==> src/rtl/spi_master_if.sv <==
// spi_master_if: bundles the request/response handshake and the SPI pins of spi_master.
//
// Signals
//   start  request a frame (sampled by the master only while idle)
//   cmd    command byte, captured by the master when start is accepted
//   busy   master is working on a frame (accept cycle through done cycle)
//   done   one-cycle pulse at frame end
//   left   last received left sample (signed)
//   right  last received right sample (signed)
//   SCLK   SPI clock, idle low
//   CS     chip select, active low
//   MOSI   master data out, MSB first
//   MISO   slave data in, asynchronous to the master clock
//
// Modports
//   master  the spi_master side
//   slave   the requester / SPI peripheral side (testbench, system logic)

interface spi_master_if;
    logic               start;
    logic        [7:0]  cmd;
    logic               busy;
    logic               done;
    logic signed [15:0] left;
    logic signed [15:0] right;
    logic               SCLK;
    logic               CS;
    logic               MOSI;
    logic               MISO;

    modport master (
        input  start,
        input  cmd,
        input  MISO,
        output busy,
        output done,
        output left,
        output right,
        output SCLK,
        output CS,
        output MOSI
    );

    modport slave (
        output start,
        output cmd,
        output MISO,
        input  busy,
        input  done,
        input  left,
        input  right,
        input  SCLK,
        input  CS,
        input  MOSI
    );
endinterface

==> src/rtl/spi_master.sv <==
// spi_master: SPI mode-0 master that issues a command byte and, for the read command
// (8'h01), clocks in a 16-bit left sample followed by a 16-bit right sample.
//
// Frame layout
//   cmd == 8'h01 : 40 bits = 8 cmd bits, 16 left bits, 16 right bits
//   otherwise    :  8 bits = cmd only (left/right keep their previous values)
//
// Timing (cycle 0 = accept cycle, D = CLK_DIV, N = frame bits)
//   CS low from cycle 1; first SCLK low half starts at 1+CS_SETUP;
//   each bit is D cycles SCLK low then D cycles SCLK high;
//   last SCLK fall at 1+CS_SETUP+2*D*N; CS high and done at that plus CS_HOLD.
//
// Parameters
//   CLK_DIV   SCLK half-period in clk_48 cycles (>= 4)
//   CS_SETUP  cycles from CS falling to the first SCLK low half (>= 1)
//   CS_HOLD   cycles from the last SCLK fall to CS rising (>= 1)
//
// Ports
//   clk_48   system clock, rising edge
//   reset_n  asynchronous active-low reset
//   bus      spi_master_if master modport (handshake, sample outputs, SPI pins)

module spi_master #(
    parameter int unsigned CLK_DIV  = 4,
    parameter int unsigned CS_SETUP = 2,
    parameter int unsigned CS_HOLD  = 2
) (
    input logic          clk_48,
    input logic          reset_n,
    spi_master_if.master bus
);

    localparam int unsigned PhaseMax = 2 * CLK_DIV - 1;
    localparam int unsigned CntMax0  = (PhaseMax > CS_SETUP) ? PhaseMax : CS_SETUP;
    localparam int unsigned CntMax   = (CntMax0 > CS_HOLD) ? CntMax0 : CS_HOLD;
    localparam int unsigned CntW     = $clog2(CntMax + 1);

    typedef logic [CntW-1:0] cnt_t;

    localparam cnt_t SclkRise  = cnt_t'(CLK_DIV - 1);
    localparam cnt_t SclkFall  = cnt_t'(PhaseMax);
    localparam cnt_t SetupLast = cnt_t'(CS_SETUP - 1);
    localparam cnt_t HoldLast  = cnt_t'(CS_HOLD - 1);

    localparam logic [7:0] CmdRead    = 8'h01;
    localparam logic [5:0] LastBitRd  = 6'd39;
    localparam logic [5:0] LastBitCmd = 6'd7;
    localparam logic [5:0] FirstRxBit = 6'd8;

    typedef enum logic [2:0] {
        StIdle,
        StSetup,
        StShift,
        StHold,
        StDone
    } state_e;

    state_e             state_q;
    cnt_t               cnt_q;
    logic [5:0]         bit_q;
    logic               long_q;
    logic [6:0]         cmd_sh_q;
    logic [31:0]        rx_q;
    logic               sclk_q;
    logic               cs_q;
    logic               mosi_q;
    logic               busy_q;
    logic               done_q;
    logic signed [15:0] left_q;
    logic signed [15:0] right_q;
    logic               miso_meta_q;
    logic               miso_sync_q;
    logic [5:0]         last_bit;

    // MISO is asynchronous to clk_48; nothing downstream sees it before these two flops.
    always_ff @(posedge clk_48 or negedge reset_n) begin
        if (!reset_n) begin
            miso_meta_q <= 1'b0;
            miso_sync_q <= 1'b0;
        end else begin
            miso_meta_q <= bus.MISO;
            miso_sync_q <= miso_meta_q;
        end
    end

    assign last_bit = long_q ? LastBitRd : LastBitCmd;

    always_ff @(posedge clk_48 or negedge reset_n) begin
        if (!reset_n) begin
            state_q  <= StIdle;
            cnt_q    <= '0;
            bit_q    <= '0;
            long_q   <= 1'b0;
            cmd_sh_q <= '0;
            rx_q     <= '0;
            sclk_q   <= 1'b0;
            cs_q     <= 1'b1;
            mosi_q   <= 1'b0;
            busy_q   <= 1'b0;
            done_q   <= 1'b0;
            left_q   <= '0;
            right_q  <= '0;
        end else begin
            unique case (state_q)
                StIdle: begin
                    sclk_q <= 1'b0;
                    cs_q   <= 1'b1;
                    mosi_q <= 1'b0;
                    done_q <= 1'b0;
                    if (bus.start) begin
                        state_q  <= StSetup;
                        cnt_q    <= '0;
                        bit_q    <= '0;
                        long_q   <= (bus.cmd == CmdRead);
                        // cmd[7] goes straight onto MOSI; the rest waits in the shifter.
                        mosi_q   <= bus.cmd[7];
                        cmd_sh_q <= bus.cmd[6:0];
                        cs_q     <= 1'b0;
                        busy_q   <= 1'b1;
                    end
                end

                StSetup: begin
                    if (cnt_q == SetupLast) begin
                        state_q <= StShift;
                        cnt_q   <= '0;
                    end else begin
                        cnt_q <= cnt_q + cnt_t'(1);
                    end
                end

                StShift: begin
                    cnt_q <= cnt_q + cnt_t'(1);
                    if (cnt_q == SclkRise) begin
                        sclk_q <= 1'b1;
                    end
                    if (cnt_q == SclkFall) begin
                        // Last cycle of the high half: sample MISO, drop SCLK and move
                        // MOSI to the next bit on the same edge, so MOSI only changes
                        // while SCLK is low.
                        sclk_q   <= 1'b0;
                        cnt_q    <= '0;
                        cmd_sh_q <= {cmd_sh_q[5:0], 1'b0};
                        mosi_q   <= cmd_sh_q[6];
                        if (long_q && (bit_q >= FirstRxBit)) begin
                            rx_q <= {rx_q[30:0], miso_sync_q};
                        end
                        if (bit_q == last_bit) begin
                            state_q <= StHold;
                            mosi_q  <= 1'b0;
                        end else begin
                            bit_q <= bit_q + 6'd1;
                        end
                    end
                end

                StHold: begin
                    if (cnt_q == HoldLast) begin
                        state_q <= StDone;
                        cnt_q   <= '0;
                        cs_q    <= 1'b1;
                        done_q  <= 1'b1;
                        // Both samples change on the same edge so readers never see a
                        // new left paired with an old right.
                        if (long_q) begin
                            left_q  <= rx_q[31:16];
                            right_q <= rx_q[15:0];
                        end
                    end else begin
                        cnt_q <= cnt_q + cnt_t'(1);
                    end
                end

                StDone: begin
                    state_q <= StIdle;
                    done_q  <= 1'b0;
                    busy_q  <= 1'b0;
                end

                default: begin
                    state_q <= StIdle;
                end
            endcase
        end
    end

    assign bus.SCLK  = sclk_q;
    assign bus.CS    = cs_q;
    assign bus.MOSI  = mosi_q;
    assign bus.done  = done_q;
    assign bus.left  = left_q;
    assign bus.right = right_q;

    // busy must already be high in the accept cycle, before any flop has seen start;
    // reset_n keeps it low while the block is held in reset.
    assign bus.busy = busy_q | ((state_q == StIdle) & bus.start & reset_n);

endmodule

==> src/flat_wrapper.sv <==
// flat-port wrapper written by rule: the top's interface ports become plain ports
module spi_master_flat 
#(
    parameter int unsigned CLK_DIV  = 4,
    parameter int unsigned CS_SETUP = 2,
    parameter int unsigned CS_HOLD  = 2
)
  (clk_48, reset_n, bus_start, bus_cmd, bus_MISO, bus_busy, bus_done, bus_left, bus_right, bus_SCLK, bus_CS, bus_MOSI);
  spi_master_if bus_i ();
  input logic clk_48;
  input logic reset_n;
  input wire logic [$bits(bus_i.start)-1:0] bus_start;
  input wire logic [$bits(bus_i.cmd)-1:0] bus_cmd;
  input wire logic [$bits(bus_i.MISO)-1:0] bus_MISO;
  output wire logic [$bits(bus_i.busy)-1:0] bus_busy;
  output wire logic [$bits(bus_i.done)-1:0] bus_done;
  output wire logic [$bits(bus_i.left)-1:0] bus_left;
  output wire logic [$bits(bus_i.right)-1:0] bus_right;
  output wire logic [$bits(bus_i.SCLK)-1:0] bus_SCLK;
  output wire logic [$bits(bus_i.CS)-1:0] bus_CS;
  output wire logic [$bits(bus_i.MOSI)-1:0] bus_MOSI;
  assign bus_i.start = bus_start;
  assign bus_i.cmd = bus_cmd;
  assign bus_i.MISO = bus_MISO;
  assign bus_busy = bus_i.busy;
  assign bus_done = bus_i.done;
  assign bus_left = bus_i.left;
  assign bus_right = bus_i.right;
  assign bus_SCLK = bus_i.SCLK;
  assign bus_CS = bus_i.CS;
  assign bus_MOSI = bus_i.MOSI;
  spi_master #(.CLK_DIV(CLK_DIV), .CS_SETUP(CS_SETUP), .CS_HOLD(CS_HOLD)) u_core (.clk_48(clk_48), .reset_n(reset_n), .bus(bus_i));
endmodule
==> config.mk <==
export PLATFORM = ihp-sg13g2
export DESIGN_NAME = spi_master_flat
export DESIGN_NICKNAME = d
export VERILOG_FILES = /design/src/rtl/spi_master_if.sv /design/src/rtl/spi_master.sv /design/src/flat_wrapper.sv
export SDC_FILE = /design/constraint.sdc
export NUM_CORES = 1
export LEC_CHECK = 0
export ABC_CLOCK_PERIOD_IN_PS = 1620
export BUFFER_PORTS_ARGS = -buffer_cell sg13g2_buf_2
export CORE_MARGIN = 22
export CORE_UTILIZATION = 57
export CTS_CLUSTER_DIAMETER = 30
export DETAILED_ROUTE_END_ITERATION = 6
export PLACE_DENSITY = 0.9
export SETUP_SLACK_MARGIN = 0.1
export SKIP_LAST_GASP = 1
export SLEW_MARGIN = 30
export SYNTH_ARGS = -nofsm -noshare
export SYNTH_HDL_FRONTEND = slang
export SYNTH_SLANG_ARGS = --single-unit
==> constraint.sdc <==
create_clock -name clk_48 -period 1.62 [get_ports clk_48]
set_clock_uncertainty 0.1 [all_clocks]
set_input_delay 0.162 -clock clk_48 [delete_from_list [all_inputs] [get_ports clk_48]]
set_output_delay 0.162 -clock clk_48 [all_outputs]
set_load 0.05 [all_outputs]
==> key figures <==
Power
  – Internal Pwr Total: 3.81 mW
  – Clk pwr share: 29.3%
  – Sw Ratio: 13.2%
  – Cell Pwr Density: ~530 mW/mm^2
  – Leakage power: ~310 nW
  – Sequential share of power: just under 70%
  – Combinational cell fraction of total power: 1.7%
  – Psw: between 500 and 600 uW
  – Max VDD drop: between 0.005 and 0.006 V

Outcome
  – Outcome: finished with violations
  – Failing checks: max-fanout violations

Timing
  – Final setup fails: 0
  – Slew margin rel.: between 80% and 90%
  – Final hold violations: 0
  – Final worst-path cycle share: between 80% and 90%
  – RSZ-0062 raised after global routing: false
  – Max-fanout violation count: 1
  – Setup_tns: 0 ns
  – Final max-slew violation count: 0
  – Peak Freq: 708 MHz
  – Tightest Pin Transition: 0.302 ns
  – Final Critical Period: 1.41 ns

Critical path
  – CP endpoint kind: output port
  – RR Endpoint: u_core.cmd_sh_q[6]$_DFFE_PN0P_
  – Critical path arrival: 1.15 ns
  – Reg2reg start: u_core.state_q[0]$_DFFE_PN0P_
  – Worst-path fanout max: 7
  – Crit start category: register
  – Kind of critical path: register to output port
  – CP startpoint: u_core.state_q[0]$_DFFE_PN0P_
  – FF-to-FF path depth: 5
  – Required @ worst endpoint: between 1 and 1.5 ns
  – Flop2flop setup slack: around 0.25 ns

Drt
  – Routed length per instance: about 28 microns
  – Routed wl Metal3: 4.52 mm
  – 1st-pass router iterations: 4
  – Via Count: 2,482
  – Metal4 wire length: around 330 microns
  – 1st-iter DRT viols: ~150
  – Post-route DRC: 0
  – Top layer in use: Metal5
  – ANT nets after route: 0
  – Vias per inst: around 6.3
  – Metal2 wire length: ~6 mm
  – Total Wirelength: around 11 mm

Min path
  – Hold Crit Class: input pin to register
  – Min-delay src: bus_cmd[2]
  – Hold Path Sink: u_core.cmd_sh_q[2]$_DFFE_PN0P_
  – Hold Path Cell Cnt: 3

Die
  – Die area: 0.0239 sq mm
  – Die width: roughly 150 microns
  – Initial core utilization: 57.7%
  – Core ar.: ~0.012 sq mm
  – Number of top-level pins: between 40 and 50
  – Chip height: roughly 150 microns
  – Tapcells: 0
  – Row count: 29

Clocking
  – Clk sink count: 91
  – CTS tree: built
  – Num CTS Buffers: 17
  – Worst-path clk slew: 0.04 ns
  – Clock Latency Late Sink: between 0.3 and 0.4 ns
  – H-tree Lvls: 4
  – CTS root buffer: buf_4
  – Clock Path Buffers: 2

Place
  – GP Congestion: 0.507
  – HPWL after DPL: approximately 8.2 mm
  – Port Buffers: 48
  – DP Cell Count: approximately 360

Synth
  – Synth Cell Area: ~0.007 sq mm
  – Avg Cell Area, Syn: 24.6 sq um
  – Syn nets: 296
  – Flops & latches, synth: between 90 and 100
  – Cells after Synth: between 200 and 300
  – Register area share after synthesis: between 60% and 70%
  – Top_reg_cell synth: dfrbpq_1
  – Synth cell types: 27
  – Syn. warnings: 1

Final layout
  – FILL cells: between 500 and 600
  – Non-Filler Instances: 392
  – Register Area: roughly 0.0045 sq mm
  – Footprint of the multi-input gates: 0.00229 sq mm
  – Synth-to-Final Area Change: 17.6%
  – Most frequent cells in the layout: 89 x dfrbpq_1, 76 x mux2_1, 48 x buf_2, 34 x buf_1, 21 x buf_8
  – Core Util, Final: between 60% and 70%
  – Commonest non-fill, non-tap cell in the layout: dfrbpq_1
  – Share of cells above drive strength 1: between 20% and 30%
  – ANT cells: 0
  – Nets: roughly 400

Global route
  – GRT Overall Usage: 6.44%
  – Initial antenna violation count: 0
  – GRT overflow: 0
  – Number of global-route vias before repair: 2,608
  – Largest net degree at the start of global routing: 17
  – First-pass GRT wire length: between 15 and 20 mm

Job
  – Max Cap Viol: 0
[worst max path at each step]
stage	end	slack (ns)
5_1_grt	bus_busy	0.12
3_5_place_dp	u_core.bus.right[6]$_DFFE_PN0P_	0.07
4_1_cts	bus_busy	0.15
2_1_floorplan	u_core.rx_q[10]$_DFFE_PN0P_	0.28
6_report	bus_busy	0.21
3_3_place_gp	u_core.bus.right[4]$_DFFE_PN0P_	0.1
[area by class of cell]
| type | instances | share of cell area, % |
|---|---|---|
| Clock buffer | 17 | 4.77 |
| Clock inverter | 5 | 0.332 |
| Inverter | 12 | 0.796 |
| Multi-Input combinational cell | 169 | 27.9 |
| Sequential cell | 91 | 54.4 |
| Timing Repair Buffer | 98 | 11.9 |
[logic make-up after synthesis]
logic type / Yosys count / share of synthesized area [%]
muxes: 76 / 19.8
DFF: 91 / 63.9
AOI/OAI and AO/OA: 32 / 4.42
xor gates and xnor gates: 2 / 0.416
and+or+nand+nor: 59 / 7.95
buffers and inverters: 24 / 3.59
[worst max-delay path, stage by stage (launching register included)]
cell and delay, ns:
dfrbpq_2 0.22, or2_1 0.13, buf_2 0.12, nor2_1 0.09
a21o_1 0.13, buf_4 0.13
[timing repair]
action,CTS,global route
resized for setup,1,5
gates cloned,0,0
pin swaps,2,1
setup buffers,4,1
endpoints found under the hold margin,4,2
hold buffers,7,2
endpoints found under the setup margin,17,34
[metal layers]
| metal | vias to the layer above | global-route usage (%) |
|---|---|---|
| Metal1 | 1301 | - |
| Metal2 | 1103 | 16.9 |
| Metal3 | 76 | 9.74 |
| Metal4 | 2 | 0 |
| Metal5 | - | 0 |
[synthesized netlist by cell type, types with 2 or more instances]
master	number	share of area, %
a21o_1	3	0.55
buf_1	2	0.21
or2_1	4	0.52
mux2_1	76	20
and4_1	2	0.42
o21ai_1	14	1.8
nor3_1	8	1.0
nand3b_1	2	0.36
nand2_1	7	0.73
buf_8	4	1.4
dfrbpq_1	91	64
buf_2	2	0.26
inv_1	12	0.94
nand3_1	13	1.7
buf_4	4	0.83
nor2_1	6	0.62
nor4_1	4	0.62
xnor2_1	2	0.42
a22oi_1	4	0.62
nand4_1	2	0.31
nand2b_1	6	0.78
a21oi_1	11	1.4
[power by group through the flow]
| stage | clock network [mW] | registers (mW) | logic [mW] |
|---|---|---|---|
| global placement | 0 | 3.06 | 0.0595 |
| detailed placement | 0 | 3.06 | 0.0626 |
| floorplan | 0 | 3.06 | 0.0101 |
| CTS | 1.30 | 3.03 | 0.0713 |
| global route | 1.38 | 3.03 | 0.0802 |
| finish | 1.28 | 3.03 | 0.0738 |
[sequential cells by signal, summed over array words and instances (netlist names), 3 cells and up]
name / cells
u_core.cmd_sh_q: 7
u_core.bit_q: 6
u_core.cnt_q: 3
u_core.rx_q: 32
u_core.state_q: 3
u_core.bus.right: 16
u_core.bus.left: 16
[per-stage QoR]
stage / hold slack [ns] / power, mW / setup WS (ns) / area [sq um]
after floorplan: 0.0836 / 3.07 / 0.281 / 6980
after global routing: 0.00418 / 4.49 / 0.123 / 8210
final: 0.0230 / 4.38 / 0.207 / 8210
after global placement: 0.0857 / 3.12 / 0.0987 / 7560
after detailed placement: 0.0938 / 3.12 / 0.0708 / 7560
after CTS: 0.00199 / 4.40 / 0.150 / 8130
Power figures use the tool's default switching activity.
